Note: the PDK is modified. The flow below ran on ASAP7 with modified .lib files, in which the cells' delays, pin capacitances and power were randomly rescaled. The results are therefore not those of the original ASAP7. The other PDK files (.lef, .gds, wire RC) are unchanged.

--- src/rtl/fft_addr_seq.sv ---
// In-place radix-2 DIT FFT address sequencer.
// Issues one butterfly per cycle (read pair + twiddle index). A shadow shift
// register replays each read pair as the write pair BF_LATENCY cycles later.
// Each stage is followed by a drain period, so every write of a stage lands
// before the next stage starts reading.
module fft_addr_seq #(
  parameter  int N          = 16,
  parameter  int BF_LATENCY = 2,
  localparam int AW         = $clog2(N),
  localparam int SW         = (AW < 2) ? 1 : $clog2(AW)
) (
  input  logic          clk,
  input  logic          rst,
  input  logic          start,
  output logic          busy,
  output logic          done,
  output logic          sel,
  output logic          rd_valid,
  output logic [AW-1:0] read_address1,
  output logic [AW-1:0] read_address2,
  output logic [AW-2:0] twiddle_index,
  output logic [SW-1:0] stage,
  output logic          wr_en,
  output logic [AW-1:0] write_address1,
  output logic [AW-1:0] write_address2
);

  localparam int DW = $clog2(BF_LATENCY + 1);
  localparam int PW = BF_LATENCY * AW;

  typedef enum logic [1:0] {IDLE, ISSUE, DRAIN, DONE} state_t;

  state_t        state, state_nxt;
  logic [AW-2:0] j;
  logic [SW-1:0] stage_r;
  logic [DW-1:0] dcnt;
  logic          last_j, last_drain, last_stage;

  logic [AW-1:0] jx, mask, pos, grp, ra1, ra2, tw_full;
  logic [SW-1:0] tw_sh;

  logic [BF_LATENCY-1:0] vld_p;
  logic [PW-1:0]         wa1_p, wa2_p;

  assign last_j     = (j == {(AW-1){1'b1}});
  assign last_drain = (dcnt == DW'(BF_LATENCY - 1));
  assign last_stage = (stage_r == SW'(AW - 1));

  // FSM state, butterfly index, stage and drain counter registers
  always_ff @(posedge clk) begin
    if (rst) begin
      state   <= IDLE;
      j       <= '0;
      stage_r <= '0;
      dcnt    <= '0;
    end else begin
      state <= state_nxt;
      case (state)
        IDLE: begin
          j       <= '0;
          stage_r <= '0;
          dcnt    <= '0;
        end
        ISSUE: begin
          // j wraps to 0 after the last butterfly, ready for the next stage
          j    <= j + (AW-1)'(1);
          dcnt <= '0;
        end
        DRAIN: begin
          dcnt <= dcnt + DW'(1);
          if (last_drain && !last_stage) stage_r <= stage_r + SW'(1);
        end
        DONE: begin
          stage_r <= '0;
        end
        default: begin
          j <= '0;
        end
      endcase
    end
  end

  // Next-state decode and status outputs
  always_comb begin
    state_nxt = state;
    busy      = 1'b0;
    done      = 1'b0;
    sel       = 1'b0;
    rd_valid  = 1'b0;
    case (state)
      IDLE: begin
        if (start) state_nxt = ISSUE;
      end
      ISSUE: begin
        busy     = 1'b1;
        sel      = 1'b1;
        rd_valid = 1'b1;
        if (last_j) state_nxt = DRAIN;
      end
      DRAIN: begin
        busy = 1'b1;
        sel  = 1'b1;
        if (last_drain) state_nxt = last_stage ? DONE : ISSUE;
      end
      DONE: begin
        done      = 1'b1;
        sel       = 1'b1;
        state_nxt = IDLE;
      end
      default: state_nxt = IDLE;
    endcase
  end

  // Butterfly address and twiddle arithmetic; outputs forced to 0 when idle
  always_comb begin
    jx      = {1'b0, j};
    mask    = (AW'(1) << stage_r) - AW'(1);
    pos     = jx & mask;
    grp     = jx >> stage_r;
    ra1     = ((grp << stage_r) << 1) | pos;
    ra2     = ra1 + (AW'(1) << stage_r);
    tw_sh   = SW'(AW - 1) - stage_r;
    tw_full = pos << tw_sh;
    stage          = stage_r;
    read_address1  = rd_valid ? ra1 : '0;
    read_address2  = rd_valid ? ra2 : '0;
    twiddle_index  = rd_valid ? tw_full[AW-2:0] : '0;
  end

  // ---- stage boundary: read issue -> write-back shadow pipeline ----
  // Shadow pipeline: replays each read pair as the write pair after BF_LATENCY
  always_ff @(posedge clk) begin
    if (rst) begin
      vld_p <= '0;
      wa1_p <= '0;
      wa2_p <= '0;
    end else begin
      vld_p <= (vld_p << 1) | BF_LATENCY'(rd_valid);
      wa1_p <= (wa1_p << AW) | PW'(read_address1);
      wa2_p <= (wa2_p << AW) | PW'(read_address2);
    end
  end

  assign wr_en          = vld_p[BF_LATENCY-1];
  assign write_address1 = wa1_p[PW-1 -: AW];
  assign write_address2 = wa2_p[PW-1 -: AW];

endmodule

--- config.mk ---
export PLATFORM = asap7
export DESIGN_NAME = fft_addr_seq
export DESIGN_NICKNAME = d
export VERILOG_FILES = /design/src/rtl/fft_addr_seq.sv
export SDC_FILE = /design/constraint.sdc
export NUM_CORES = 1
export LEC_CHECK = 0
export BC_NLDM_LIB_FILES = /design/modified/asap7sc7p5t_AO_RVT_FF_nldm_211120.lib /design/modified/asap7sc7p5t_INVBUF_RVT_FF_nldm_220122.lib /design/modified/asap7sc7p5t_OA_RVT_FF_nldm_211120.lib /design/modified/asap7sc7p5t_SIMPLE_RVT_FF_nldm_211120.lib /design/modified/asap7sc7p5t_SEQ_RVT_FF_nldm_220123.lib
export BUFFER_PORTS_ARGS = -buffer_cell BUFx2_ASAP7_75t_R
export CORE_MARGIN = 1
export CORE_UTILIZATION = 45
export CORNER = BC
export DETAILED_ROUTE_END_ITERATION = 7
export GPL_TIMING_DRIVEN = 0
export PLACE_DENSITY_LB_ADDON = 0.2
export SLEW_MARGIN = 20
export SYNTH_ARGS = -nofsm -noshare
export SYNTH_HDL_FRONTEND = slang
export SYNTH_SLANG_ARGS = --single-unit
--- constraint.sdc ---
# times in ps, capacitances in fF
create_clock -name clk -period 170 [get_ports clk]
set_clock_uncertainty 5 [all_clocks]
set_input_delay 0 -clock clk [delete_from_list [all_inputs] [get_ports clk]]
set_output_delay 0 -clock clk [all_outputs]
set_load 2 [all_outputs]
--- asap7_excerpts/config.mk ---
# From asap7/config.mk (excerpt)
# The design's config.mk overrides what is set with ?=.
export DONT_USE_CELLS          = *x1p*_ASAP7* *xp*_ASAP7*
export DONT_USE_CELLS          += SDF* ICG*
export MIN_ROUTING_LAYER       ?= M2
export MIN_CLK_ROUTING_LAYER   ?= M4
export MAX_ROUTING_LAYER       ?= M7
--- asap7_excerpts/tech.lef ---
# From asap7/lef/asap7_tech_1x_201209.lef (excerpt)
LAYER M2
  TYPE ROUTING ;
  DIRECTION HORIZONTAL ;
  WIDTH 0.018 ;
  PITCH 0.045 0.036 ;
END M2
LAYER M3
  TYPE ROUTING ;
  DIRECTION VERTICAL ;
  PITCH 0.036 ;
  WIDTH 0.018 ;
END M3
LAYER M4
  TYPE ROUTING ;
  DIRECTION HORIZONTAL ;
  PITCH 0.048 ;
  WIDTH 0.024 ;
END M4
LAYER M5
  TYPE ROUTING ;
  DIRECTION VERTICAL ;
  PITCH 0.048 ;
  WIDTH 0.024 ;
END M5
LAYER M6
  TYPE ROUTING ;
  DIRECTION HORIZONTAL ;
  PITCH 0.064 ;
  WIDTH 0.032 ;
END M6
LAYER M7
  TYPE ROUTING ;
  DIRECTION VERTICAL ;
  PITCH 0.064 ;
  WIDTH 0.032 ;
  TYPE ROUTING ;
  DIRECTION VERTICAL ;
END M7
# From asap7/lef/asap7sc7p5t_28_R_1x_220121a.lef (excerpt)
SITE asap7sc7p5t
  CLASS CORE ;
  SIZE 0.054 BY 0.270 ;
END asap7sc7p5t
--- asap7_excerpts/setRC.tcl ---
# From asap7/setRC.tcl (excerpt)
# Resistance in kohm and capacitance in fF, per um of wire. Final timing uses extracted values instead.
set_layer_rc -layer M2 -resistance 4.62311E-02 -capacitance 1.84542E-01
set_layer_rc -layer M3 -resistance 3.63251E-02 -capacitance 1.53955E-01
set_layer_rc -layer M4 -resistance 2.03083E-02 -capacitance 1.89434E-01
set_layer_rc -layer M5 -resistance 1.93005E-02 -capacitance 1.71593E-01
set_layer_rc -layer M6 -resistance 1.18619E-02 -capacitance 1.76146E-01
set_layer_rc -layer M7 -resistance 1.25311E-02 -capacitance 1.47030E-01
set_wire_rc -signal -resistance 3.23151E-02 -capacitance 1.73323E-01
set_wire_rc -clock -resistance 5.13971E-02 -capacitance 1.44549E-01
--- asap7_excerpts/modified/cells.lib ---
/* Modified .lib (not the original ASAP7 values) */
/* An excerpt, not the whole library; the values are the modified ones that the flow read. It holds,
   for a selection of cell families, the type with the most total area after synthesis of the first
   run. Some cells of the worst setup path after synthesis of the first run are included. Delay
   tables are given for some arcs of that path, cut to the rows and columns near its slews and
   loads. Further tables are examples, with their first few index points only. Units and nominal
   conditions, the same in each file, are given once. Other cells, attributes and tables are
   omitted. */
/* /design/modified/asap7sc7p5t_AO_RVT_FF_nldm_211120.lib (modified) */
library (asap7sc7p5t_AO_RVT_FF_nldm_211120) {
  delay_model : table_lookup;
  capacitive_load_unit (1,ff);
  leakage_power_unit : "1pW";
  time_unit : "1ps";
  voltage_unit : "1V";
  nom_voltage : 0.77;
  lu_table_template (delay_template_7x7_x1) {
    variable_1 : input_net_transition;
    variable_2 : total_output_net_capacitance;
  }
  power_lut_template (power_template_7x7_x1) {
    variable_1 : input_transition_time;
    variable_2 : total_output_net_capacitance;
  }
  cell (AOI21x1_ASAP7_75t_R) {
    area : 0.11664;
    leakage_power () {
      value : 100.991;
    }
    pin (Y) {
      direction : output;
      function : "(!A1 * !B) + (!A2 * !B)";
      timing () {
        related_pin : "A1";
        timing_sense : negative_unate;
        timing_type : combinational;
        cell_rise (delay_template_7x7_x1) {
          index_1 ("5, 10");
          index_2 ("0.36, 0.72");
          values ( \
            "3.5212, 4.13258", \
            "4.07593, 4.75559" \
          );
        }
      }
      internal_power () {
        related_pin : "B";
        when : "(!A1 * !A2)";
        rise_power (power_template_7x7_x1) {
          index_1 ("5, 10");
          index_2 ("0.36, 0.72");
          values ( \
            "0.383264, 0.388907", \
            "0.376814, 0.379945" \
          );
        }
      }
    }
    pin (A1) {
      direction : input;
      capacitance : 1.1902;
      rise_capacitance : 1.17435;
      fall_capacitance : 1.1902;
    }
    pin (A2) {
      direction : input;
      capacitance : 1.04618;
      rise_capacitance : 1.04529;
      fall_capacitance : 1.04618;
    }
    pin (B) {
      direction : input;
      capacitance : 1.19196;
      rise_capacitance : 1.19196;
      fall_capacitance : 1.18956;
    }
  }
}
/* /design/modified/asap7sc7p5t_INVBUF_RVT_FF_nldm_220122.lib (modified) */
library (asap7sc7p5t_INVBUF_RVT_FF_nldm_211120) {
  lu_table_template (delay_template_7x7_x1) {
    variable_1 : input_net_transition;
    variable_2 : total_output_net_capacitance;
  }
  cell (BUFx12f_ASAP7_75t_R) {
    area : 0.26244;
    pin (Y) {
      direction : output;
      function : "A";
      timing () {
        related_pin : "A";
        timing_sense : positive_unate;
        timing_type : combinational;
        cell_fall (delay_template_7x7_x1) {
          index_1 ("5, 10");
          index_2 ("5.76, 11.52, 23.04");
          values ( \
            "9.92412, 11.3391, 13.6999", \
            "11.2224, 12.6384, 15.0172" \
          );
        }
      }
    }
    pin (A) {
      direction : input;
      capacitance : 2.62777;
      rise_capacitance : 2.62777;
      fall_capacitance : 2.62288;
    }
  }
  cell (BUFx2_ASAP7_75t_R) {
    area : 0.0729;
    leakage_power () {
      value : 167.869;
    }
    pin (Y) {
      direction : output;
      function : "A";
    }
    pin (A) {
      direction : input;
      capacitance : 0.582812;
      rise_capacitance : 0.582812;
      fall_capacitance : 0.582473;
    }
  }
  cell (BUFx6f_ASAP7_75t_R) {
    area : 0.1458;
    pin (Y) {
      direction : output;
      function : "A";
      timing () {
        related_pin : "A";
        timing_sense : positive_unate;
        timing_type : combinational;
        cell_rise (delay_template_7x7_x1) {
          index_1 ("5, 10, 20, 40");
          index_2 ("5.76, 11.52");
          values ( \
            "10.4314, 12.8108", \
            "11.7007, 14.0594", \
            "13.7701, 16.139", \
            "16.6222, 19.0505" \
          );
        }
      }
    }
    pin (A) {
      direction : input;
      capacitance : 1.34649;
      rise_capacitance : 1.34649;
      fall_capacitance : 1.34292;
    }
  }
  cell (INVx1_ASAP7_75t_R) {
    area : 0.04374;
    leakage_power () {
      value : 38.161;
    }
    pin (Y) {
      direction : output;
      function : "!A";
    }
    pin (A) {
      direction : input;
      capacitance : 0.642693;
      rise_capacitance : 0.642657;
      fall_capacitance : 0.642693;
    }
  }
  cell (INVx6_ASAP7_75t_R) {
    area : 0.11664;
    pin (Y) {
      direction : output;
      function : "!A";
      timing () {
        related_pin : "A";
        timing_sense : negative_unate;
        timing_type : combinational;
        cell_fall (delay_template_7x7_x1) {
          index_1 ("5, 10, 20");
          index_2 ("5.76, 11.52");
          values ( \
            "3.62887, 5.20645", \
            "4.52919, 6.28967", \
            "5.73077, 8.06341" \
          );
        }
      }
    }
    pin (A) {
      direction : input;
      capacitance : 3.63454;
      rise_capacitance : 3.63454;
      fall_capacitance : 3.63239;
    }
  }
  cell (INVx8_ASAP7_75t_R) {
    area : 0.1458;
    pin (Y) {
      direction : output;
      function : "!A";
      timing () {
        related_pin : "A";
        timing_sense : negative_unate;
        timing_type : combinational;
        cell_rise (delay_template_7x7_x1) {
          index_1 ("5, 10");
          index_2 ("5.76, 11.52");
          values ( \
            "3.64353, 5.04243", \
            "4.61338, 6.19325" \
          );
        }
      }
    }
    pin (A) {
      direction : input;
      capacitance : 4.81411;
      rise_capacitance : 4.81411;
      fall_capacitance : 4.81093;
    }
  }
}
/* /design/modified/asap7sc7p5t_OA_RVT_FF_nldm_211120.lib (modified) */
library (asap7sc7p5t_OA_RVT_FF_nldm_211120) {
  lu_table_template (delay_template_7x7_x1) {
    variable_1 : input_net_transition;
    variable_2 : total_output_net_capacitance;
  }
  cell (OA211x2_ASAP7_75t_R) {
    area : 0.11664;
    leakage_power () {
      value : 167.002;
    }
    pin (Y) {
      direction : output;
      function : "(A1 * B * C) + (A2 * B * C)";
      timing () {
        related_pin : "A1";
        timing_sense : positive_unate;
        timing_type : combinational;
        cell_rise (delay_template_7x7_x1) {
          index_1 ("5, 10");
          index_2 ("1.44, 2.88, 5.76");
          values ( \
            "11.6154, 13.3461, 16.2046", \
            "12.4672, 14.1405, 17.0127" \
          );
        }
      }
    }
    pin (A1) {
      direction : input;
      capacitance : 0.638576;
      rise_capacitance : 0.633234;
      fall_capacitance : 0.638576;
    }
    pin (A2) {
      direction : input;
      capacitance : 0.673094;
      rise_capacitance : 0.672679;
      fall_capacitance : 0.673094;
    }
    pin (B) {
      direction : input;
      capacitance : 0.51568;
      rise_capacitance : 0.51568;
      fall_capacitance : 0.507743;
    }
    pin (C) {
      direction : input;
      capacitance : 0.527768;
      rise_capacitance : 0.527768;
      fall_capacitance : 0.518188;
    }
  }
}
/* /design/modified/asap7sc7p5t_SIMPLE_RVT_FF_nldm_211120.lib (modified) */
library (asap7sc7p5t_SIMPLE_RVT_FF_nldm_250407) {
  lu_table_template (delay_template_7x7) {
    variable_1 : input_net_transition;
    variable_2 : total_output_net_capacitance;
  }
  power_lut_template (power_template_7x7) {
    variable_1 : input_transition_time;
    variable_2 : total_output_net_capacitance;
  }
  cell (AND2x2_ASAP7_75t_R) {
    area : 0.08748;
    cell_leakage_power : 114.237;
    leakage_power () {
      value : 114.237;
    }
    pin (Y) {
      direction : output;
      function : "(A * B)";
    }
    pin (A) {
      direction : input;
      capacitance : 0.701253;
      rise_capacitance : 0.701253;
      fall_capacitance : 0.687253;
    }
    pin (B) {
      direction : input;
      capacitance : 0.715494;
      rise_capacitance : 0.714412;
      fall_capacitance : 0.715494;
    }
  }
  cell (AND3x2_ASAP7_75t_R) {
    area : 0.10206;
    pin (Y) {
      direction : output;
      function : "(A * B * C)";
      timing () {
        related_pin : "C";
        timing_sense : positive_unate;
        timing_type : combinational;
        cell_rise (delay_template_7x7) {
          index_1 ("5, 10, 20");
          index_2 ("1.44, 2.88");
          values ( \
            "18.7736, 21.412", \
            "19.4009, 22.0355", \
            "20.5507, 23.1867" \
          );
        }
      }
    }
    pin (A) {
      direction : input;
      capacitance : 0.811116;
      rise_capacitance : 0.810049;
      fall_capacitance : 0.811116;
    }
    pin (B) {
      direction : input;
      capacitance : 0.759295;
      rise_capacitance : 0.759295;
      fall_capacitance : 0.745674;
    }
    pin (C) {
      direction : input;
      capacitance : 0.800442;
      rise_capacitance : 0.800442;
      fall_capacitance : 0.785758;
    }
  }
  cell (NAND2x1_ASAP7_75t_R) {
    area : 0.08748;
    cell_leakage_power : 99.311;
    leakage_power () {
      value : 99.311;
    }
    pin (Y) {
      direction : output;
      function : "(!A) + (!B)";
      timing () {
        related_pin : "A";
        timing_sense : negative_unate;
        timing_type : combinational;
        cell_rise (delay_template_7x7) {
          index_1 ("5, 10, 20");
          index_2 ("0.72, 1.44");
          values ( \
            "6.2815, 7.90333", \
            "7.60912, 9.24064", \
            "9.95838, 11.8996" \
          );
        }
      }
    }
    pin (A) {
      direction : input;
      capacitance : 1.11135;
      rise_capacitance : 1.11135;
      fall_capacitance : 1.07667;
    }
    pin (B) {
      direction : input;
      capacitance : 1.11297;
      rise_capacitance : 1.11131;
      fall_capacitance : 1.11297;
    }
  }
  cell (NOR2x1_ASAP7_75t_R) {
    area : 0.08748;
    cell_leakage_power : 107.343;
    leakage_power () {
      value : 107.343;
    }
    pin (Y) {
      direction : output;
      function : "(!A * !B)";
      timing () {
        related_pin : "A";
        timing_sense : negative_unate;
        timing_type : combinational;
        cell_rise (delay_template_7x7) {
          index_1 ("5, 10");
          index_2 ("0.72, 1.44, 2.88");
          values ( \
            "4.87375, 6.23068, 8.88466", \
            "5.74918, 7.14942, 9.81667" \
          );
        }
      }
      internal_power () {
        related_pin : "B";
        rise_power (power_template_7x7) {
          index_1 ("5, 10");
          index_2 ("0.72, 1.44");
          values ( \
            "0.990721, 1.01362", \
            "0.965265, 0.984252" \
          );
        }
      }
    }
    pin (A) {
      direction : input;
      capacitance : 1.43806;
      rise_capacitance : 1.38963;
      fall_capacitance : 1.43806;
    }
    pin (B) {
      direction : input;
      capacitance : 1.45753;
      rise_capacitance : 1.45753;
      fall_capacitance : 1.45494;
    }
  }
  cell (OR3x1_ASAP7_75t_R) {
    area : 0.08748;
    cell_leakage_power : 78.6312;
    leakage_power () {
      value : 78.6312;
    }
    pin (Y) {
      direction : output;
      function : "(A) + (B) + (C)";
    }
    pin (A) {
      direction : input;
      capacitance : 0.797508;
      rise_capacitance : 0.797508;
      fall_capacitance : 0.79601;
    }
    pin (B) {
      direction : input;
      capacitance : 0.748088;
      rise_capacitance : 0.733781;
      fall_capacitance : 0.748088;
    }
    pin (C) {
      direction : input;
      capacitance : 0.788447;
      rise_capacitance : 0.772459;
      fall_capacitance : 0.788447;
    }
  }
  cell (OR3x2_ASAP7_75t_R) {
    area : 0.10206;
    pin (Y) {
      direction : output;
      function : "(A) + (B) + (C)";
      timing () {
        related_pin : "A";
        timing_sense : positive_unate;
        timing_type : combinational;
        cell_fall (delay_template_7x7) {
          index_1 ("5, 10, 20");
          index_2 ("1.44, 2.88");
          values ( \
            "12.5052, 14.1116", \
            "13.1759, 14.7772", \
            "14.7437, 16.3417" \
          );
        }
      }
    }
    pin (A) {
      direction : input;
      capacitance : 0.798577;
      rise_capacitance : 0.798577;
      fall_capacitance : 0.797314;
    }
    pin (B) {
      direction : input;
      capacitance : 0.748023;
      rise_capacitance : 0.733576;
      fall_capacitance : 0.748023;
    }
    pin (C) {
      direction : input;
      capacitance : 0.784958;
      rise_capacitance : 0.769049;
      fall_capacitance : 0.784958;
    }
  }
  cell (XOR2x2_ASAP7_75t_R) {
    area : 0.16038;
    cell_leakage_power : 260.238;
    leakage_power () {
      value : 260.238;
    }
    pin (Y) {
      direction : output;
      function : "(A * !B) + (!A * B)";
      timing () {
        related_pin : "A";
        timing_sense : non_unate;
        timing_type : combinational;
        cell_rise (delay_template_7x7) {
          index_1 ("5, 10, 20");
          index_2 ("1.44, 2.88");
          values ( \
            "14.3172, 15.9196", \
            "15.2267, 16.8316", \
            "16.8084, 18.4146" \
          );
        }
      }
    }
    pin (A) {
      direction : input;
      capacitance : 1.41407;
      rise_capacitance : 1.30458;
      fall_capacitance : 1.41407;
    }
    pin (B) {
      direction : input;
      capacitance : 1.53607;
      rise_capacitance : 1.53607;
      fall_capacitance : 1.52678;
    }
  }
}
/* /design/modified/asap7sc7p5t_SEQ_RVT_FF_nldm_220123.lib (modified) */
library (asap7sc7p5t_SEQ_RVT_FF_nldm_220123) {
  lu_table_template (delay_template_7x7) {
    variable_1 : input_net_transition;
    variable_2 : total_output_net_capacitance;
  }
  power_lut_template (passive_power_template_7x1) {
    variable_1 : input_transition_time;
  }
  cell (DFFHQNx1_ASAP7_75t_R) {
    area : 0.2916;
    leakage_power () {
      value : 213.991;
    }
    pin (QN) {
      direction : output;
      function : "IQN";
      timing () {
        related_pin : "CLK";
        timing_sense : non_unate;
        timing_type : rising_edge;
        cell_rise (delay_template_7x7) {
          index_1 ("5, 10");
          index_2 ("0.72, 1.44");
          values ( \
            "25.9913, 28.5564", \
            "27.2024, 29.7369" \
          );
        }
      }
    }
    pin (CLK) {
      direction : input;
      capacitance : 0.579431;
      rise_capacitance : 0.574368;
      fall_capacitance : 0.579431;
      internal_power () {
        when : "(!D * !QN)";
        fall_power (passive_power_template_7x1) {
          index_1 ("5, 10, 20");
          values ( \
            "0.948919, 0.94126, 0.934443" \
          );
        }
      }
    }
    pin (D) {
      direction : input;
      capacitance : 0.689698;
      rise_capacitance : 0.689698;
      fall_capacitance : 0.687374;
    }
    ff (IQN,IQNN) {
      clocked_on : "CLK";
      next_state : "!D";
    }
  }
}
The following results are with the modified .lib, not the original.
[The excerpt's cells in the synthesized netlist of the first run]
Cells by type
  DFFHQNx1: count 27, total area 7.873 µm²
  NOR2x1: count 18, total area 1.575 µm²
  AOI21x1: count 9, total area 1.050 µm²
  BUFx2: count 12, total area 0.875 µm²
  INVx1: count 15, total area 0.656 µm²
  OA211x2: count 4, total area 0.467 µm²
  BUFx6f: count 3, total area 0.437 µm²
  NAND2x1: count 5, total area 0.437 µm²
  OR3x1: count 5, total area 0.437 µm²
  AND2x2: count 3, total area 0.262 µm²
  BUFx12f: count 1, total area 0.262 µm²
  INVx6: count 2, total area 0.233 µm²
  XOR2x2: count 1, total area 0.160 µm²
  INVx8: count 1, total area 0.146 µm²
  AND3x2: count 1, total area 0.102 µm²
  OR3x2: count 1, total area 0.102 µm²
  other types (16): count 34, total area 3.543 µm²
  all cells: count 142, total area 18.619 µm²

[Slew, load and delay along the worst setup path after synthesis of the first run]
OpenSTA, ideal clock, no wires.
Launch
  kind: flip-flop to flip-flop
  clock arrival at the launching flip-flop: 0.0 ps
Arcs
  DFFHQNx1: arc CLK -> QN, edge in and out rise -> rise, input slew 0.0 ps, load capacitance 1.35 fF, cell delay 27.0 ps, output arrival 27.0 ps
  BUFx6f: arc A -> Y, edge in and out rise -> rise, input slew 12.9 ps, load capacitance 10.85 fF, cell delay 14.4 ps, output arrival 41.4 ps
  INVx6: arc A -> Y, edge in and out rise -> fall, input slew 11.6 ps, load capacitance 5.54 fF, cell delay 4.7 ps, output arrival 46.1 ps
  OR3x2: arc A -> Y, edge in and out fall -> fall, input slew 5.4 ps, load capacitance 2.62 fF, cell delay 13.9 ps, output arrival 60.0 ps
  BUFx12f: arc A -> Y, edge in and out fall -> fall, input slew 7.3 ps, load capacitance 11.55 fF, cell delay 11.9 ps, output arrival 71.9 ps
  INVx8: arc A -> Y, edge in and out fall -> rise, input slew 7.6 ps, load capacitance 1.49 fF, cell delay 3.0 ps, output arrival 74.9 ps
  AND3x2: arc C -> Y, edge in and out rise -> rise, input slew 2.6 ps, load capacitance 0.69 fF, cell delay 17.1 ps, output arrival 92.0 ps
End of the path
  arrival: 92.0 ps
  required time: 153.4 ps
  slack: 61.3 ps

The following results are with the modified .lib, not the original.
==> results of run 1 <==
[Yosys cell counts, types with 2 or more instances]
cell type  number
DFFHQNx1       27
INVx1          15
OA21x2          4
NAND2x1         5
AO21x1          5
AND2x2          3
AND4x1          2
BUFx6f          3
OAI21x1         3
INVx6           2
BUFx3           3
OR3x1           5
OA211x2         4
OR2x2           2
OR4x1           3
INVx2           2
AND3x1          3
NOR2x1         18
BUFx2          12
AOI21x1         9
[power by group]
| part | internal, mW | switching (mW) | leakage (nW) |
|---|---|---|---|
| Sequential | 0.315 | 0.00182 | 6.30 |
| Combinational | 0.0272 | 0.0315 | 16.0 |
| Clock | 0.0282 | 0.0806 | 0.309 |
| Total | 0.370 | 0.114 | 22.6 |
[repair_timing]
| item | in CTS | in global routing |
|---|---|---|
| setup buffers | 0 | 0 |
| hold buffers | 7 | 0 |
| endpoints found under the hold margin | 27 | 0 |
[kinds of logic after synthesis]
kind of cell	share of synthesized area (%)
xor gates and xnor gates	0.861
DFF	42.3
and+or+nand+nor	24.0
buffers and inverters	16.5
AOI/OAI and AO/OA	16.3
[path summary, 6_finish.rpt]
path | start | to | slack (ps) | depth (start not counted)
worst max register to register | state[0] | j[2] | 58 | 6
worst max-delay path | stage[0] | read_address2[2] | 31 | 6
worst min register to register | vld_p[0] | vld_p[1] | 19 | 1
worst min-delay path | start | state[0] | 2 | 5
[through the flow]
| stage | instance area, um2 | instances | hold slack [ps] | setup slack, ps |
|---|---|---|---|---|
| after global routing | 22.7 | 226 | 1.04 | 27.7 |
| after global placement | 21.9 | 215 | 7.07 | 58.9 |
| final | 22.7 | 226 | 1.81 | 31.3 |
| after floorplan | 18.6 | 142 | 5.53 | 61.3 |
| after detailed placement | 21.9 | 215 | 7.42 | 57.8 |
| after CTS | 22.7 | 226 | 0.732 | 31.9 |
[state kept, by name, summed over array words and instances (netlist names)]
name / flops
stage: 2
wa2_p: 8
state: 2
vld_p: 2
j: 3
dcnt: 2
wa1_p: 8
[worst max-delay path, cell delays in order, from the launching register on]
cell,delay (ps)
DFFHQNx1,30
BUFx3,15
INVx2,11
AND3x1,17
AO21x1,10
NOR2x1,5
BUFx2,12
[per-layer routing]
| layer | up-vias | global-route usage [%] | share of wire (%) |
|---|---|---|---|
| M1 | 515 | - | - |
| M2 | 626 | 10.4 | 34 |
| M3 | 61 | 12.6 | 51 |
| M4 | 18 | 2.52 | 10 |
| M5 | 0 | 1.76 | 3.6 |
| M6 | 0 | 0 | 0 |
| M7 | - | 0 | 0 |
[final cells by class]
cell class | count | area, um2
Inverter | 21 | 1.24
Timing Repair Buffer | 34 | 2.48
Multi-Input combinational cell | 75 | 7.67
Fill cell | 232 | 16.8
Clock inverter | 1 | 0.0729
Buffer | 19 | 1.84
Sequential cell | 27 | 7.87
Clock buffer | 3 | 0.219
Tap cell | 46 | 1.34
==> metrics.csv, run 1 <==
metric,value,unit
CTS H-Tree Depth,1,
drt total wl,302,um
crit path launch type,flop,
post-route antenna net violation count,0,
Chip Width,8.43,um
clock sink count,27,
drt first pass iters,2,
share of cells above drive strength 1,46.7,%
crit path kind,flop to output port,
Hold WC Path Type,input port to flop,
number of global-route vias before repair,1195,
# DRC,0,
distinct cell type count of the synthesized netlist,32,
post-synth top area cell,DFFHQNx1,
Initial Util,47.1,%
Core Region,39.6,um2
Final Hold Viols,0,
max-slew violation count,0,
most frequent cells in the layout,"BUFx2 (49), DFFHQNx1 (27), NOR2x1 (18)",
RSZ-0062 raised after global routing,no,
Ports,29,
status,"finished, final reports clean",
nets,184,
Pleak,22.6,nW
CP Max Fanout,8,
post-CTS resize count,0,
"Seq/Total Area, Yosys",42.3,%
Max VDD drop,0.00605,V
Setup Viol. Count Final,0,
Clock transition at path regs,29,ps
vias per inst,5.40,
DP HPWL,233,um
PwrDens,21300,nW/um2
synthesized area,18.6,um2
FMAX,7210,MHz
Die Height,8.43,um
Yosys top cell area share,42.3,%
Worst Tran Pin Value,44.4,ps
Ant. Diodes,0,
CP Capture Type,output port,
synthesis-stage register bit count,27,
Synth area leaders,"DFFHQNx1 (42%), NOR2x1 (8.5%), AOI21x1 (5.6%), BUFx2 (4.7%), INVx1 (3.5%)",
CTS tree,built,
Critical Path RT,165,ps
"Power, Total",0.484,mW
worst-case clock buffer depth,2,
DR WL M3,155,um
largest net degree at the start of global routing,16,
M2 Routed Length,103,um
CTS root buffer,BUFx2,
"most common cell after layout, fill and taps aside",BUFx2,
1st-iter DRT viols,12,
Period minus WS final,139,ps
wire length per cell,1.34,um
arrival time worst endpoint,134,ps
warnings from Yosys,1,
"Top FF cell, synth",DFFHQNx1,
input/output buffers,27,
Final Util,57.4,%
DR WL M4,31,um
"Clk Latency, worst-skew pair",32,ps
max capacitance violation total,0,
num rows,23,
setup TNS,0,ps
slew margin rel.,86.1,%
Overflow after GRT,0,
Cells after Synth,142,
CTS Buf Count,3,
Syn Area/Cell,0.131,um2
GRT Total Usage,5.62,%
Synth-to-Final Area Change,22.1,%
share of flip-flops with an asynchronous set or reset,0,%
syn nets,145,
vias,1220,
final period utilization,81.6,%
RD Place Congestion,0.499,
first-pass GRT wire length,494,um
Die ar.,71.1,um2
No activity file was read; power rests on OpenSTA's default activity.
==> inputs of run 2 (changes only) <==
==> constraint.sdc (replaced) <==
# times in ps, capacitances in fF
create_clock -name clk -period 110 [get_ports clk]
set_clock_uncertainty 5 [all_clocks]
set_input_delay 0 -clock clk [delete_from_list [all_inputs] [get_ports clk]]
set_output_delay 0 -clock clk [all_outputs]
set_load 2 [all_outputs]
The following results are with the modified .lib, not the original.
==> run 2 against run 1 <==
The run now ends with setup timing unresolved. First-iteration DRC count grew to 2.5 times the previous value. Via count is 12% higher. Count of clock-buffer cells in the layout stayed put. Total power increased by 63%. Cell count grew 11%. Sequential power increased by 55%. Clock power up 56%. Combinational power is 120% higher. Flip-flop and latch count unchanged. Non-clock buffer count is 25 higher. Routed wire length increased by 17%. Critical path type unchanged. Critical endpoint is now read_address1[2].
==> metrics.csv, run 2 (same netlist as run 1, synthesis figures left out) <==
metric,value,unit,change
"Power, Total",0.787,mW,+63%
Fill cells,211,,-9.1%
post-route antenna net violation count,0,,unchanged
WHS Path Cells,5,,unchanged
Worst Tran Pin Value,44.0,ps,-0.389 ps
status,finished with violations,,
slew margin rel.,86.2,%,+0.12 points
drt total wl,352,um,+17%
Final Hold Viols,0,,unchanged
drt first pass iters,2,,unchanged
Setup Viol. Count Final,28,,+28
CP Capture Type,output port,,
FMAX,7600,MHz,
wire length per cell,1.40,um,+4.9%
Critical Path RT,105,ps,-60 ps
Ports,29,,unchanged
largest net degree at the start of global routing,16,,unchanged
Inst Count DP,215,,unchanged
"most common cell after layout, fill and taps aside",BUFx2,,
number of global-route vias before repair,1325,,+11%
arrival time worst endpoint,127,ps,-7 ps
Chip Width,8.43,um,unchanged
Pleak,34.0,nW,+50%
Ant. Diodes,0,,unchanged
Core Region,39.6,um2,unchanged
CTS tree,built,,
share of cells above drive strength 1,56.1,%,+9.4 points
most frequent cells in the layout,"BUFx2 (31), BUFx3 (27), DFFHQNx1 (27)",,
Die Height,8.43,um,unchanged
R2R cell count,7,,+1
CTS Buf Count,3,,unchanged
"Clk Latency, worst-skew pair",32,ps,about the same
input/output buffers,27,,unchanged
crit-path max cell delay,32,ps,+2 ps
Placement Setup Slack,-2.24,ps,-60.0 ps
RSZ-0062 raised after global routing,yes,,
# DRC,0,,unchanged
Layout Cells excl Fill,251,,+11%
CP cell instances,BUFx6f > BUFx6f > OR3x1 > OA21x2 > NOR2x1 > BUFx3,,
Worst path slowest cell,DFFHQNx1,,
Hold WC Path Type,input port to flop,,
PwrDens,29400,nW/um2,+38%
crit path launch type,flop,,
final period utilization,120,%,
worst-case clock buffer depth,2,,unchanged
1st-iter DRT viols,30,,+18
Overflow after GRT,0,,unchanged
Die ar.,71.1,um2,unchanged
Synth-to-Final Area Change,43.9,%,
failing checks,setup timing,,
Max VDD drop,0.00944,V,+56%
Placed Instance Area,21.9,um2,unchanged
first-pass GRT wire length,566,um,+15%
DP HPWL,233,um,unchanged
GRT Total Usage,6.46,%,+0.84 points
post-route cell area,26.8,um2,+18%
clock sink count,27,,unchanged
max capacitance violation total,0,,unchanged
CTS H-Tree Depth,1,,unchanged
RD Place Congestion,0.499,,unchanged
vias per inst,5.46,,+1.2%
CTS root buffer,BUFx2,,
num rows,23,,unchanged
Period minus WS final,132,ps,
final hold slack,1.32,ps,-0.488 ps
Final WS setup,-21.6,ps,-52.9 ps
Clock transition at path regs,30,ps,about the same
max-slew violation count,0,,unchanged
vias,1371,,+12%
top flop regs,"wa1_p (8), wa2_p (8), j (3)",,
"Top cell by count, worst path",BUFx6f,,
CP Max Fanout,5,,-3
crit path kind,flop to output port,,
Initial Util,47.1,%,unchanged
nets,209,,+14%
==> run 2: cell types whose count changed in the layout (fill, tap and decap cells not counted), sizes merged <==
cell and change:
BUF +25
==> run 2: worst paths after layout <==
path / startpoint / endpoint / slack (ps)
worst min-delay path: start / state[0] / 1
worst min register to register: vld_p[0] / vld_p[1] / 19
worst max register to register: state[0] / stage[0] / -9
worst max-delay path: stage[1] / read_address1[2] / -22
==> run 2: area by class of cell <==
class	count	area, um2	share of cell area [%]
inverter	21	1.30	4.84
clock inverter	1	0.0729	0.272
timing repair buffer	60	6.15	23.0
tap	46	1.34	5.01
multi-input combinational	75	8.03	30.0
sequential	27	7.87	29.4
buffer	18	1.81	6.75
clock buffer	3	0.219	0.816
==> run 2: report_power, final <==
part | internal (mW) | total (mW) | switching (mW)
combinational | 0.0697 | 0.128 | 0.0579
clock | 0.0436 | 0.170 | 0.127
sequential | 0.487 | 0.490 | 0.00290
total | 0.600 | 0.787 | 0.187
==> run 2: worst max-delay path, delay by kind of cell (launching register included) <==
kind | cells | cell delay, ps
buf+inv | 3 | 35
flops | 1 | 32
simple gates | 2 | 17
compound gates | 1 | 8
==> run 2: per-layer routing <==
| metal | GRT usage, % | wire [um] |
|---|---|---|
| M7 | 0 | 0 |
| M2 | 12.4 | 116 |
| M5 | 2.21 | 12 |
| M6 | 0 | 0 |
| M3 | 14.2 | 184 |
| M4 | 2.58 | 39 |
==> run 2: timing repair <==
item,CTS,global route
cloned,0,0
endpoints found under the hold margin,27,0
setup buffers,21,6
pin swaps,12,4
gates resized for setup,44,13
setup endpoints to repair,16,22
hold buffers,7,0
==> run 2: through the flow <==
step / setup TNS, ps / util, %
2_1_floorplan: 0 / -
3_3_place_gp: -1.10 / 55.4
3_5_place_dp: -2.71 / 55.4
4_1_cts: -246 / 65.1
5_1_grt: -401 / 67.7
6_report: -309 / 67.7
==> inputs of run 3 (changes only) <==
--- a/config.mk
+++ b/config.mk
@@ -10,6 +10,7 @@
 export CORE_MARGIN = 1
 export CORE_UTILIZATION = 45
 export CORNER = BC
+export CTS_BUF_LIST = BUFx8_ASAP7_75t_R
 export DETAILED_ROUTE_END_ITERATION = 7
 export GPL_TIMING_DRIVEN = 0
 export PLACE_DENSITY_LB_ADDON = 0.2
The following results are with the modified .lib, not the original.
==> run 3 against run 2 <==
The run still ends with setup timing unresolved. Routed wire length shrank 0.28%. Critical path depth is the same. Sequential power is essentially flat. Via count shrank 2.0%. Clock power grew 52%. Cell count shrank 2.4%. Global-route usage is the same. First-iteration DRC count shrank 53%. Total power grew 10%. Sequential share of layout area grew 0.74 points. Critical path type unchanged. Highest routed layer unchanged.
==> metrics.csv, run 3 (same netlist as run 1, synthesis figures left out) <==
metric,value,unit,change
status,finished with violations,,
failing checks,setup timing,,
hold endpoint,vld_p[0],,
Worst Tran Pin Value,43.1,ps,-0.947 ps
arrival time worst endpoint,121,ps,-6 ps
Critical Path RT,105,ps,about the same
worst flop-to-flop path endpoint,j[2],,
share of cells above drive strength 1,54.8,%,-1.3 points
CTS H-Tree Depth,1,,unchanged
top flop regs,"wa1_p (8), wa2_p (8), j (3)",,
largest net degree at the start of global routing,16,,unchanged
post-route antenna net violation count,0,,unchanged
DR WL M4,39,um,unchanged
Placement Setup Slack,-2.24,ps,unchanged
# DRC,0,,unchanged
CTS Buf Count,3,,unchanged
FMAX,7970,MHz,+4.8%
first-pass GRT wire length,560,um,-1.1%
Max Used Layer,M5,,
Die ar.,71.1,um2,unchanged
CP Capture Type,output port,,
vias,1343,,-2.0%
GRT Total Usage,6.46,%,unchanged
Die Height,8.43,um,unchanged
vias per inst,5.48,,+0.36%
number of global-route vias before repair,1289,,-2.7%
hold wc startpoint,rst,,
Inst Count DP,215,,unchanged
Placed Instance Area,21.9,um2,unchanged
"Clk Latency, worst-skew pair",29,ps,-4 ps
Hold WC Path Type,input port to flop,,
RD Place Congestion,0.499,,unchanged
max-slew violation count,0,,unchanged
Setup Viol. Count Final,16,,-43%
Synth-to-Final Area Change,40.4,%,
CP Max Fanout,5,,unchanged
1st-iter DRT viols,14,,-53%
DP HPWL,233,um,unchanged
Pleak,32.1,nW,-5.5%
most frequent cells in the layout,"BUFx3 (30), BUFx2 (27), DFFHQNx1 (27)",,
drt total wl,351,um,-0.28%
Clock transition at path regs,12,ps,-18 ps
R2R cell count,7,,unchanged
num rows,23,,unchanged
Overflow after GRT,0,,unchanged
Ports,29,,unchanged
Final WS setup,-15.5,ps,+6.07 ps
R2R Setup Slk,-2,ps,+6 ps
DR WL M3,172,um,-6.5%
Layout Cells excl Fill,245,,-2.4%
PwrDens,33300,nW/um2,+13%
CTS tree,built,,
slew margin rel.,86.5,%,+0.30 points
RSZ-0062 raised after global routing,yes,,
post-route cell area,26.1,um2,-2.4%
drt first pass iters,2,,unchanged
worst reg2reg startpoint,state[0],,
nets,203,,-2.9%
clock sink count,27,,unchanged
wire length per cell,1.43,um,+2.2%
"most common cell after layout, fill and taps aside",BUFx3,,
Core Region,39.6,um2,unchanged
max capacitance violation total,0,,unchanged
WHS Path Cells,5,,unchanged
Initial Util,47.1,%,unchanged
Final Hold Viols,0,,unchanged
Chip Width,8.43,um,unchanged
final period utilization,114,%,-5.5 points
M2 Routed Length,121,um,+4.3%
crit path kind,flop to output port,,
Period minus WS final,126,ps,-6.07 ps
worst-case clock buffer depth,2,,unchanged
Ant. Diodes,0,,unchanged
input/output buffers,27,,unchanged
Max VDD drop,0.0114,V,+21%
CTS root buffer,BUFx8,,
crit path launch type,flop,,
-- run 3: changes by cell type in the layout (fill, tap and decap cells not counted) --
| cell | previous run | this run |
|---|---|---|
| BUFx6f | 20 | 13 |
| BUFx2 | 31 | 27 |
| BUFx3 | 27 | 30 |
| BUFx8 | 0 | 3 |
| BUFx4f | 1 | 0 |
| INVx2 | 0 | 1 |
| INVx3 | 2 | 1 |
-- run 3: power by group --
| group | total [mW] | switching [mW] | internal (mW) |
|---|---|---|---|
| Sequential | 0.493 | 0.00284 | 0.491 |
| Combinational | 0.118 | 0.0559 | 0.0616 |
| Clock | 0.259 | 0.129 | 0.130 |
| Total | 0.869 | 0.187 | 0.682 |
-- run 3: routing by layer --
metal / up-vias / track usage [%]
M1: 553 / -
M2: 689 / 12.5
M3: 81 / 13.7
M4: 20 / 2.64
M5: 0 / 2.65
M6: 0 / 0
M7: - / 0
-- run 3: what timing repair did --
item | CTS | global route
resized for setup | 32 | 12
hold buffers | 6 | 0
pin swaps | 10 | 2
endpoints found under the hold margin | 15 | 0
setup buffers | 17 | 4
endpoints found under the setup margin | 13 | 21
-- run 3: layout make-up --
type / instances / area [um2]
Multi-Input combinational cell: 75 / 8.03
Inverter: 21 / 1.28
Clock inverter: 1 / 0.0729
Buffer: 18 / 1.72
Sequential cell: 27 / 7.87
Clock buffer: 3 / 0.525
Timing Repair Buffer: 54 / 5.29
Tap cell: 46 / 1.34
Fill cell: 214 / 13.4
-- run 3: critical path, stage by stage, from the launching register on --
cell,delay (ps)
DFFHQNx1,29
BUFx6f,13
INVx2,7
AND3x1,16
AO21x2,9
NOR2x1,5
BUFx3,11
-- run 3: per-stage QoR --
step / utilization [%] / total power [mW] / setup TNS [ps] / hold WS [ps]
floorplan: - / 0.581 / 0 / 5.53
global placement: 55.4 / 0.594 / -1.10 / 7.07
detailed placement: 55.4 / 0.595 / -2.71 / 7.42
CTS: 64.3 / 0.864 / -148 / 5.83
global route: 66.1 / 0.886 / -213 / 1.90
finish: 66.1 / 0.869 / -163 / 1.18
-- run 3: worst max path at each step --
stage,from,endpoint,slack (ps)
CTS,stage[1],read_address2[2],-14
global route,stage[1],read_address2[1],-18
finish,stage[1],read_address2[2],-16
floorplan,state[1],wa1_p[3],1
detailed placement,state[1],wa1_p[3],-2
global placement,state[1],wa1_p[3],-1
